`src/rtl/mem_pkg.sv`:
```
// Shared constants and FSM encoding for the memory-stage controller.
package mem_pkg;

  localparam int unsigned CTRL_W      = 14;
  localparam int unsigned CTRL_MEM_RD = 3;
  localparam int unsigned CTRL_MEM_WR = 4;
  localparam int unsigned TIMEOUT_DEF = 16;
  localparam int unsigned WAIT_CNT_W  = 8;

  typedef enum logic {
    IDLE = 1'b0,
    WAIT = 1'b1
  } state_e;

endpackage

```
`src/rtl/mem_wait_timer.sv`:
```
// Wait-cycle counter: clears on issue, counts WAIT cycles, flags TIMEOUT-1.
module mem_wait_timer #(
  parameter int unsigned TIMEOUT = mem_pkg::TIMEOUT_DEF
) (
  input  logic clock,
  input  logic reset,
  input  logic clr_i,
  input  logic en_i,
  output logic tc_o
);
  import mem_pkg::*;

  logic [WAIT_CNT_W-1:0] cnt_q, cnt_d;

  always_comb begin
    cnt_d = cnt_q;
    if (clr_i)     cnt_d = '0;
    else if (en_i) cnt_d = cnt_q + WAIT_CNT_W'(1);
  end

  always_ff @(posedge clock) begin
    if (reset) cnt_q <= '0;
    else       cnt_q <= cnt_d;
  end

  assign tc_o = (cnt_q == WAIT_CNT_W'(TIMEOUT - 1));

endmodule

```
`src/rtl/mem_stage_ctrl.sv`:
```
// Memory-stage controller: issues dmem req/ack accesses, stalls upstream while
// an access is outstanding, and strobes out_valid into the M/W latch.
module mem_stage_ctrl #(
  parameter int unsigned ADDR_W      = 12,
  parameter int unsigned TIMEOUT     = mem_pkg::TIMEOUT_DEF,
  parameter int unsigned CTRL_MEM_RD = mem_pkg::CTRL_MEM_RD,
  parameter int unsigned CTRL_MEM_WR = mem_pkg::CTRL_MEM_WR
) (
  input  logic              clock,
  input  logic              reset,
  input  logic              in_valid,
  input  logic [31:0]       in_ALU_result,
  input  logic [31:0]       in_data_write,
  input  logic [4:0]        in_rd,
  input  logic [13:0]       in_ctrl_signals,
  input  logic [31:0]       in_PC_next,
  input  logic [31:0]       dmem_rdata,
  input  logic              dmem_ack,
  output logic              dmem_req,
  output logic              dmem_wren,
  output logic [ADDR_W-1:0] dmem_addr,
  output logic [31:0]       dmem_wdata,
  output logic              out_valid,
  output logic [31:0]       out_ALU_result,
  output logic [31:0]       out_data_read,
  output logic [4:0]        out_rd,
  output logic [13:0]       out_ctrl_signals,
  output logic [31:0]       out_PC_next,
  output logic              stall,
  output logic              mem_err,
  output logic [31:0]       mem_access_count
);
  import mem_pkg::*;

  state_e      state_q, state_d;
  logic        is_st, is_ld, is_mem;
  logic        tmr_clr, tmr_en, tmr_tc;
  logic        cnt_inc, err_set;
  logic        mem_err_q;
  logic [31:0] acc_cnt_q;

  assign is_st  = in_ctrl_signals[CTRL_MEM_WR];
  assign is_ld  = in_ctrl_signals[CTRL_MEM_RD] & ~is_st;
  assign is_mem = in_valid & (is_ld | is_st);

  assign out_ALU_result   = in_ALU_result;
  assign out_rd           = in_rd;
  assign out_ctrl_signals = in_ctrl_signals;
  assign out_PC_next      = in_PC_next;
  assign dmem_addr        = in_ALU_result[ADDR_W-1:0];
  assign dmem_wdata       = in_data_write;

  mem_wait_timer #(.TIMEOUT(TIMEOUT)) u_timer (
    .clock (clock),
    .reset (reset),
    .clr_i (tmr_clr),
    .en_i  (tmr_en),
    .tc_o  (tmr_tc)
  );

  // Next-state and handshake outputs; reset overrides everything last.
  always_comb begin
    state_d       = state_q;
    dmem_req      = 1'b0;
    dmem_wren     = 1'b0;
    stall         = 1'b0;
    out_valid     = 1'b0;
    out_data_read = '0;
    tmr_clr       = 1'b0;
    tmr_en        = 1'b0;
    cnt_inc       = 1'b0;
    err_set       = 1'b0;
    unique case (state_q)
      IDLE: begin
        if (is_mem) begin
          dmem_req  = 1'b1;
          dmem_wren = is_st;
          stall     = 1'b1;
          tmr_clr   = 1'b1;
          state_d   = WAIT;
        end else if (in_valid) begin
          out_valid = 1'b1;
        end
      end
      WAIT: begin
        dmem_req  = 1'b1;
        dmem_wren = is_st;
        if (dmem_ack) begin
          out_valid     = 1'b1;
          out_data_read = is_ld ? dmem_rdata : 32'd0;
          cnt_inc       = 1'b1;
          state_d       = IDLE;
        end else if (tmr_tc) begin
          out_valid = 1'b1;
          err_set   = 1'b1;
          state_d   = IDLE;
        end else begin
          stall  = 1'b1;
          tmr_en = 1'b1;
        end
      end
      default: state_d = IDLE;
    endcase
    if (reset) begin
      dmem_req  = 1'b0;
      dmem_wren = 1'b0;
      stall     = 1'b0;
      out_valid = 1'b0;
    end
  end

  always_ff @(posedge clock) begin
    if (reset) begin
      state_q   <= IDLE;
      mem_err_q <= 1'b0;
      acc_cnt_q <= '0;
    end else begin
      state_q <= state_d;
      if (err_set) mem_err_q <= 1'b1;
      if (cnt_inc) acc_cnt_q <= acc_cnt_q + 32'd1;
    end
  end

  assign mem_err          = mem_err_q;
  assign mem_access_count = acc_cnt_q;

endmodule

```
`config.mk`:
```
export PLATFORM = asap7
export DESIGN_NAME = mem_stage_ctrl
export DESIGN_NICKNAME = d
export VERILOG_FILES = /design/src/rtl/mem_pkg.sv /design/src/rtl/mem_wait_timer.sv /design/src/rtl/mem_stage_ctrl.sv
export SDC_FILE = /design/constraint.sdc
export NUM_CORES = 1
export LEC_CHECK = 0
export ABC_AREA = 1
export ABC_CLOCK_PERIOD_IN_PS = 262
export BUFFER_PORTS_ARGS = -buffer_cell BUFx2_ASAP7_75t_R
export CORE_MARGIN = 3
export CORE_UTILIZATION = 38
export CORNER = TC
export DETAILED_ROUTE_END_ITERATION = 16
export HOLD_SLACK_MARGIN = 15.0
export PLACE_DENSITY_LB_ADDON = 0.3
export SETUP_SLACK_MARGIN = 10.0
export SKIP_LAST_GASP = 1
export SLEW_MARGIN = 10
export SYNTH_ARGS = -nofsm -noshare
export SYNTH_HDL_FRONTEND = slang
export SYNTH_SLANG_ARGS = --single-unit
```
`constraint.sdc`:
```
# times in ps, capacitances in fF
create_clock -name clock -period 262 [get_ports clock]
set_input_delay 78.6 -clock clock [delete_from_list [all_inputs] [get_ports clock]]
set_output_delay 78.6 -clock clock [all_outputs]
set_load 5 [all_outputs]
```
==> results of run 1 <==
==> stage by stage <==
stage	cells	TNS [ps]	cell area (um2)	hold slack (ps)	power, W
6_report	674	-1686	72.7	65.7	0.000374
5_1_grt	674	-2026	72.7	68.6	0.000385
3_5_place_dp	603	-2457	61.5	68.8	0.000263
4_1_cts	657	-1758	69.0	65.2	0.000374
2_1_floorplan	504	-8.21	57.9	65.1	0.000327
3_3_place_gp	603	-2407	61.5	67.6	0.000263
==> registers in the layout (all words and copies together) (netlist names) <==
register / count
state_q: 1
u_timer.cnt_q: 8
mem_err: 1
mem_access_count: 32
==> power by group through the flow <==
stage,Combinational (W),Clock (W),Sequential (W)
after global placement,0.0000636,0,0.000199
after CTS,0.0000718,0.000111,0.000191
after detailed placement,0.0000642,0,0.000199
after global routing,0.0000778,0.000116,0.000191
after floorplan,0.000127,0,0.000199
final,0.0000747,0.000109,0.000191
==> critical path, stage by stage, from the launching register on <==
cell and delay (ps):
DFFHQNx1 59, AND4x2 43, NAND2x2 15, AO21x1 25
AND2x4 20, BUFx6f 19
==> cell families (layout without fill, tap and decap cells) <==
kind of cell,count (synthesis),after routing,share of synthesized area
flip-flops,42,42,0.230
AO/OA/AOI/OAI,62,62,0.131
buffers and inverters,198,284,0.248
AND/OR/NAND/NOR,202,202,0.391
==> cell type report <==
type / count / area (um2) / area share
multi-input combinational: 264 / 32.6 / 0.448
sequential: 42 / 12.3 / 0.169
clock buffer: 6 / 0.627 / 0.00862
timing repair buffer: 221 / 21.7 / 0.298
tap: 84 / 2.45 / 0.0337
inverter: 56 / 2.97 / 0.0409
clock inverter: 1 / 0.0729 / 0.00100
==> worst max-delay path by stage <==
| stage | endpoint | slack (ps) |
|---|---|---|
| after floorplan | out_valid | -8 |
| after global placement | out_data_read[7] | -52 |
| after global routing | stall | -64 |
| final | stall | -57 |
| after detailed placement | out_data_read[3] | -54 |
| after CTS | stall | -59 |
==> cells in the final DEF (no fill, tap or decap), drive strengths merged <==
master,synthesis,routed
AND2,20,20
AND3,44,44
AND4,5,5
AO21,9,9
AOI21,13,13
AOI211,3,3
BUF,142,227
DFFHQN,42,42
INV,56,57
NAND2,37,37
NAND3,14,14
NOR2,70,70
NOR3,10,10
OA21,15,15
OA211,2,2
OAI21,20,20
OR3,1,1
OR4,1,1
==> repair_timing <==
| item | CTS | global route |
|---|---|---|
| endpoints found under the setup margin | 67 | 83 |
| gates resized for setup | 122 | 64 |
| cloned | 1 | 0 |
| setup buffers | 46 | 17 |
| pin swaps | 15 | 24 |
==> routing by layer <==
layer / GRT usage / wire length [um] / vias to the layer above
M7: 0 / 0 / -
M6: 0.00599 / 13 / 2
M5: 0.0417 / 183 / 55
M4: 0.0334 / 196 / 225
M3: 0.0894 / 576 / 213
M2: 0.100 / 518 / 2052
M1: - / - / 1628
==> impl_metrics.env, run 1 <==
export IMPL_status="finished, violations left"
export IMPL_violations="negative setup slack"
export IMPL_insertion_delay_ps=58
export IMPL_peakVddDrop_mv=2.44
export IMPL_swShare=0.280
export IMPL_power_density_nw_per_um2=5150
export IMPL_ys_seq_area_frac=0.230
export IMPL_netlist_area_leader_share=0.230
export IMPL_synth_cell_area_um2=53.2
export IMPL_grt_usage=0.0537
export IMPL_p_int_w=0.000269
export IMPL_drive_gt1_frac=0.602
export IMPL_hold_class="in -> reg"
export IMPL_rsz0062_at_grt="yes"
export IMPL_setup_ws_ps=-57.5
export IMPL_num_rows=42
export IMPL_grt_pass1_wl_um=2170
export IMPL_wl_per_cell_um=2.21
export IMPL_drt_total_wl_um=1490
export IMPL_finalHoldViolCount=0
export IMPL_syn_inst=504
export IMPL_synth_async_reset_ratio=0
export IMPL_max_freq_mhz=3130
export IMPL_die_w_um=17.8
export IMPL_drc=0
export IMPL_syn_avg_cell_area_um2=0.106
export IMPL_die_area_um2=318
export IMPL_ys_ff_latch=42
export IMPL_num_io_pins=347
export IMPL_p_sw_w=0.000105
export IMPL_critPathArrivalTime_ps=241
export IMPL_crit_type="reg -> out"
export IMPL_initial_utilization=0.398
export IMPL_cp_data_required_time_ps=183
export IMPL_worstSetupStartpoint="u_timer.cnt_q[4]$_SDFFE_PP0P_"
export IMPL_worst_pin_slew_ps=103
export IMPL_r2r_slack_ps=1
export IMPL_pwr_share_comb=0.200
export IMPL_final_nets=741
export IMPL_seq_power_share=0.510
export IMPL_hold_buffers=0
export IMPL_finalWeightedCongestion=0.557
export IMPL_die_height_um=17.8
export IMPL_clock_sinks=42
export IMPL_synth_most_common_cell="BUFx2"
export IMPL_timing_final_max_slew_violations=0
export IMPL_cts_root_buffer="BUFx4"
export IMPL_syn_to_final_growth_pct=36.7
export IMPL_synth_nets=655
export IMPL_ys_warnings_count=1
export IMPL_clk_pin_slew_ps=25
export IMPL_netlist_top_cells_count="BUFx2 (139), NOR2x1 (60), INVx1 (50)"
export IMPL_drt_iter0_markers=39
export IMPL_core_region_area_um2=133
export IMPL_leakage_nw=88.9
export IMPL_grt_max_degree=23
export IMPL_reg2reg_to="mem_access_count[24]$_SDFFE_PP0P_"
export IMPL_rr_startpoint="state_q$_DFF_P_"
export IMPL_grt_overflow_total=0
export IMPL_synth_ff_type="DFFHQNx1"
export IMPL_via_per_inst=6.19
export IMPL_clock_skew_ps=3.40
export IMPL_post_place_ws_ps=-54.1
export IMPL_clock_path_buffers=2
export IMPL_final_antenna_net_count=0
export IMPL_holdPathEnd="mem_access_count[21]$_SDFFE_PP0P_"
export IMPL_hold_start="reset"
export IMPL_maxCapViolations=0
export IMPL_critPathMaxFanout=3
export IMPL_synth_top_area_cell="DFFHQNx1"
export IMPL_synth_cell_type_count=28
export IMPL_synth_area_top_cells="DFFHQNx1 (23%), BUFx2 (19%), NOR2x1 (9.9%), AND3x1 (7.2%), NAND2x1 (5.8%)"
export IMPL_finalCritPeriodShare=1.22
export IMPL_start_kind="flip-flop"
export IMPL_period_minus_slack_ps=319
export IMPL_grt_pass1_vias=3982
export IMPL_fillerInstances=706
export IMPL_pwr_share_clk=0.291
export IMPL_max_slew_margin_rel=0.677
export IMPL_htreeDepth=2
export IMPL_end_kind="output port"
export IMPL_hold_depth=3
export IMPL_finalSetupViolCount=36
export IMPL_place_hpwl_um=1220
export IMPL_cts_tree="built"
export IMPL_rr_worst_depth=7
export IMPL_n_antenna_cell=0
export IMPL_fin_util=0.545
export IMPL_dr_pass1_iters=3
export IMPL_vias=4175
export IMPL_numPortBuffers=108
export IMPL_cts_buffers=5
Power figures use the tool's default switching activity.
==> run 2, diff against run 1 <==
--- a/constraint.sdc
+++ b/constraint.sdc
@@ -3,3 +3,3 @@
 set_input_delay 78.6 -clock clock [delete_from_list [all_inputs] [get_ports clock]]
 set_output_delay 78.6 -clock clock [all_outputs]
-set_load 5 [all_outputs]
+set_load 2 [all_outputs]
==> run 2 against run 1 <==
Effect of this change:
- the flow still finishes with violations (negative setup slack)
- utilization fell by 3.6 points
- critical endpoint unchanged
- global-route usage fell by 0.093 points
- setup slack improved by 1.5 ps
- hold slack got worse by 3.4 ps
- maximum frequency rose by 0.49%
==> impl_metrics.env, run 2 (synthesized netlist as in run 1, its figures left out) <==
export IMPL_grt_usage=0.0528
export IMPL_clock_path_buffers=2
export IMPL_hold_class="in -> reg"
export IMPL_drt_total_wl_um=1460
export IMPL_r2r_slack_ps=-23
export IMPL_die_area_um2=318
export IMPL_reg2reg_to="mem_access_count[18]$_SDFFE_PP0P_"
export IMPL_critPathMaxFanout=3
export IMPL_largest_reg_flops=32
export IMPL_setup_ws_ps=-55.9
export IMPL_cts_root_buffer="BUFx4"
export IMPL_maxCapViolations=0
export IMPL_fillerInstances=715
export IMPL_drc=0
export IMPL_worstSetupStartpoint="u_timer.cnt_q[4]$_SDFFE_PP0P_"
export IMPL_power_density_nw_per_um2=5410
export IMPL_num_rows=42
export IMPL_max_freq_mhz=3150
export IMPL_status="finished, violations left"
export IMPL_clock_skew_ps=4.31
export IMPL_via_per_inst=6.18
export IMPL_crit_family="simple AND/OR/NAND/NOR gates"
export IMPL_num_io_pins=347
export IMPL_final_nets=743
export IMPL_syn_to_final_growth_pct=27.7
export IMPL_hold_buffers=0
export IMPL_fin_cells=676
export IMPL_max_slew_margin_rel=0.695
export IMPL_cp_slowest_cell="DFFHQNx1"
export IMPL_drt_iter0_markers=29
export IMPL_grt_overflow_total=0
export IMPL_critPathArrivalTime_ps=239
export IMPL_mostFrequentLayoutCells="BUFx3 (138), BUFx2 (60), NOR2x1 (57), INVx1 (40), AND3x1 (40)"
export IMPL_insertion_delay_ps=59
export IMPL_path_depth=5
export IMPL_htreeDepth=2
export IMPL_cp_data_required_time_ps=183
export IMPL_finalWeightedCongestion=0.534
export IMPL_timing_setup_tns_ps=-1977
export IMPL_grt_max_degree=24
export IMPL_dr_pass1_iters=4
export IMPL_peakVddDrop_mv=2.02
export IMPL_worstSetupEndpoint="stall"
export IMPL_cts_buffers=5
export IMPL_path_cells="AND4x2 -> NAND2x2 -> AO21x1 -> AND2x2 -> BUFx6f"
export IMPL_die_w_um=17.8
export IMPL_critical_path_buf_inv_count=1
export IMPL_vias=4176
export IMPL_n_antenna_cell=0
export IMPL_grt_pass1_wl_um=2120
export IMPL_finalHoldViolCount=0
export IMPL_place_hpwl_um=1170
export IMPL_leakage_nw=78.5
export IMPL_clock_sinks=42
export IMPL_fin_util=0.509
export IMPL_hold_ws_ps=62.3
export IMPL_die_height_um=17.8
export IMPL_rr_worst_depth=8
export IMPL_start_kind="flip-flop"
export IMPL_finalCritPeriodShare=1.21
export IMPL_rsz0062_at_grt="yes"
export IMPL_crit_type="reg -> out"
export IMPL_power_total_w=0.000367
export IMPL_period_minus_slack_ps=318
export IMPL_timing_final_max_slew_violations=0
export IMPL_finalSetupViolCount=59
export IMPL_wl_per_cell_um=2.16
export IMPL_slowest_delay_ps=59
export IMPL_numPortBuffers=108
export IMPL_clk_pin_slew_ps=26
export IMPL_core_region_area_um2=133
export IMPL_cts_tree="built"
export IMPL_rr_startpoint="state_q$_DFF_P_"
export IMPL_grt_pass1_vias=4048
export IMPL_dp_cells=604
export IMPL_drive_gt1_frac=0.541
export IMPL_final_antenna_net_count=0
export IMPL_initial_utilization=0.398
export IMPL_violations="negative setup slack"
export IMPL_final_common_cell="BUFx3"
export IMPL_end_kind="output port"
export IMPL_worst_pin_slew_ps=97.7
==> run 2: cell types whose count changed in the layout (fill, tap and decap cells not counted), sizes merged <==
cell / previous run / this run
BUF: 227 / 229
==> run 2: area by class of cell <==
| cell class | count | area (um2) | area share |
|---|---|---|---|
| clock buffers | 6 | 0.627 | 0.00924 |
| clock inverters | 1 | 0.0729 | 0.00107 |
| inverters | 56 | 2.89 | 0.0425 |
| multi-input cells | 264 | 29.2 | 0.431 |
| flip-flops and latches | 42 | 12.3 | 0.181 |
| well taps | 84 | 2.45 | 0.0361 |
| repair buffers | 223 | 20.3 | 0.299 |
==> run 2: what timing repair did <==
action | in CTS | in global routing
endpoints found under the hold margin | 0 | 0
setup endpoints to repair | 62 | 79
cloned | 3 | 0
pin swaps | 9 | 31
gates resized for setup | 57 | 51
setup buffers | 44 | 20
==> run 2: report_power, final <==
group / switching (W) / internal [W]
Clock: 0.0000658 / 0.0000433
Combinational: 0.0000312 / 0.0000361
Sequential: 0.00000107 / 0.000190
Total: 0.0000981 / 0.000269
==> run 2: tightest hold or removal path: cells and delay by family <==
family,cells,cell delay [ps]
buffers and inverters,2,44
AOI/OAI and AO/OA,1,13
==> run 2: layer usage <==
layer  routed length [um]  vias up  global-route usage
M7                      0        -                   0
M6                     12        0             0.00505
M5                    201       44              0.0457
M4                    131      256              0.0221
M3                    670      211               0.105
M2                    445     2034              0.0850
M1                      -     1631                   -
==> run 2: stage by stage <==
stage | worst slack [ps] | instance area, um2
global route | -64.8 | 67.9
floorplan | -4.80 | 53.9
finish | -55.9 | 67.9
detailed placement | -45.8 | 58.1
CTS | -61.9 | 64.2
global placement | -43.4 | 58.1
==> run 2: worst min-delay path by stage <==
stage | from | end | cells after the start
floorplan | mem_access_count[31]$_SDFFE_PP0P_ | mem_access_count[31]$_SDFFE_PP0P_ | 2
global placement | mem_access_count[31]$_SDFFE_PP0P_ | mem_access_count[31]$_SDFFE_PP0P_ | 2
detailed placement | mem_access_count[31]$_SDFFE_PP0P_ | mem_access_count[31]$_SDFFE_PP0P_ | 2
CTS | reset | mem_access_count[21]$_SDFFE_PP0P_ | 3
global route | reset | mem_access_count[21]$_SDFFE_PP0P_ | 3
finish | reset | mem_access_count[21]$_SDFFE_PP0P_ | 3
==> run 3, diff against run 2 <==
- CELL_PAD_IN_SITES_DETAIL_PLACEMENT: not set -> 0
- CELL_PAD_IN_SITES_GLOBAL_PLACEMENT: not set -> 1
- CORE_UTILIZATION: 38 -> 25
==> run 3 against run 2 <==
Effect of this change:
- the run still ends with negative setup slack unresolved
- count of clock-buffer cells in the layout increased by 1
- setup slack better by 0.96 ps
- cell count grew 3.4%
- critical endpoint unchanged
- sequential power is essentially flat
- via count decreased by 0.45%
- non-clock buffer count is 1 higher
- clock skew down 0.51 ps
- sequential share of layout area down 0.28 points
- design area grew 1.4%
==> impl_metrics.env, run 3 (synthesized netlist as in run 1, its figures left out) <==
export IMPL_clock_sinks=42
export IMPL_final_cell_area_um2=68.9
export IMPL_power_density_nw_per_um2=5740
export IMPL_status="finished, violations left"
export IMPL_cts_buffers=5
export IMPL_hold_start="reset"
export IMPL_numPortBuffers=108
export IMPL_max_freq_mhz=3150
export IMPL_n_antenna_cell=0
export IMPL_insertion_delay_ps=59
export IMPL_drive_gt1_frac=0.553
export IMPL_initial_utilization=0.256
export IMPL_grt_pass1_vias=4035
export IMPL_setup_ws_ps=-55.0
export IMPL_clock_skew_ps=3.80
export IMPL_timing_setup_tns_ps=-2028
export IMPL_hold_buffers=0
export IMPL_num_io_pins=347
export IMPL_grt_pass1_wl_um=2230
export IMPL_syn_to_final_growth_pct=29.5
export IMPL_die_area_um2=424
export IMPL_worstSetupStartpoint="u_timer.cnt_q[2]$_SDFFE_PP0P_"
export IMPL_grt_max_degree=28
export IMPL_dp_cells=625
export IMPL_post_place_ws_ps=-41.5
export IMPL_vias=4157
export IMPL_final_nets=744
export IMPL_leakage_nw=79.8
export IMPL_path_cells="NOR2x1 -> AND2x4 -> NAND2x2 -> AO21x1 -> AND2x2 -> BUFx6f"
export IMPL_largest_reg_flops=32
export IMPL_finalHoldViolCount=0
export IMPL_drt_iter0_markers=57
export IMPL_core_region_area_um2=208
export IMPL_critPathMaxFanout=3
export IMPL_via_per_inst=5.95
export IMPL_finalWeightedCongestion=0.541
export IMPL_final_antenna_net_count=0
export IMPL_die_w_um=20.6
export IMPL_die_height_um=20.6
export IMPL_wl_per_cell_um=2.20
export IMPL_max_slew_margin_rel=0.706
export IMPL_hold_class="in -> reg"
export IMPL_seq_area_um2=12.3
export IMPL_fin_cells=699
export IMPL_multi_input_area_um2=29.2
export IMPL_slowest_delay_ps=60
export IMPL_grt_overflow_total=0
export IMPL_dr_pass1_iters=4
export IMPL_end_kind="output port"
export IMPL_drt_total_wl_um=1540
export IMPL_htreeDepth=2
export IMPL_finalSetupViolCount=58
export IMPL_drc=0
export IMPL_cts_tree="built"
export IMPL_violations="negative setup slack"
export IMPL_placed_area_um2=58.7
export IMPL_timing_final_max_slew_violations=0
export IMPL_maxCapViolations=0
export IMPL_crit_type="reg -> out"
export IMPL_crit_family="simple AND/OR/NAND/NOR gates"
export IMPL_finalCritPeriodShare=1.21
export IMPL_critPathArrivalTime_ps=238
export IMPL_cp_data_required_time_ps=183
export IMPL_hold_ws_ps=63.9
export IMPL_worst_pin_slew_ps=94.2
export IMPL_rr_startpoint="state_q$_DFF_P_"
export IMPL_grt_usage=0.0419
export IMPL_cp_slowest_cell="DFFHQNx1"
export IMPL_rsz0062_at_grt="yes"
export IMPL_place_hpwl_um=1260
export IMPL_num_rows=53
export IMPL_fillerInstances=1059
export IMPL_cts_root_buffer="BUFx4"
export IMPL_clk_pin_slew_ps=24
export IMPL_mostFrequentLayoutCells="BUFx3 (138), BUFx2 (60), NOR2x1 (54), AND3x1 (41), DFFHQNx1 (40)"
export IMPL_period_minus_slack_ps=317
export IMPL_start_kind="flip-flop"
export IMPL_clock_path_buffers=2
export IMPL_peakVddDrop_mv=3.07
export IMPL_final_common_cell="BUFx3"
export IMPL_critical_path_buf_inv_count=1
==> run 3: repair_timing <==
item / in CTS / in global routing
gates resized for setup: 48 / 74
pin swaps: 7 / 33
setup buffers: 40 / 25
cloned: 4 / 0
endpoints found under the setup margin: 63 / 81
==> run 3: layout make-up <==
cell class | instances | share of cell area
clock buffer | 7 | 0.0148
tap | 106 | 0.0449
timing repair buffer | 224 | 0.295
sequential | 42 | 0.178
inverter | 56 | 0.0440
multi-input combinational | 264 | 0.423
==> run 3: worst paths after layout <==
path | end | slack (ps) | cells after the start
setup / recovery | stall | -55 | 6
hold reg to reg | mem_err$_SDFFE_PP0P_ | 68 | 2
setup reg to reg | mem_access_count[18]$_SDFFE_PP0P_ | -32 | 8
hold / removal | mem_err$_SDFFE_PP0P_ | 64 | 4
==> run 3: worst min-delay path, delay by kind of cell <==
kind	cells	cell delay, ps
buf+inv	3	44
compound gates	1	15
==> run 3: per-layer routing <==
metal,wire length [um],vias up,track usage,share of wire
M7,0,-,0,0
M6,8,0,0.00365,0.0052
M5,209,44,0.0355,0.14
M4,150,252,0.0197,0.097
M3,645,194,0.0745,0.42
M2,525,2033,0.0762,0.34
M1,-,1634,-,-
==> run 3: stage by stage <==
| stage | power (W) | utilization |
|---|---|---|
| final | 0.000395 | 0.331 |
| after global routing | 0.000407 | 0.331 |
| after CTS | 0.000397 | 0.310 |
| after detailed placement | 0.000252 | 0.282 |
| after global placement | 0.000252 | 0.282 |
| after floorplan | 0.000278 | - |
==> run 3: power breakdown <==
part	total (W)	leakage, nW	switching (W)	internal, W
clock network	0.000142	1.38	0.0000660	0.0000764
logic	0.0000624	69.1	0.0000305	0.0000318
registers	0.000191	9.30	0.000000895	0.000190
total	0.000395	79.8	0.0000975	0.000298
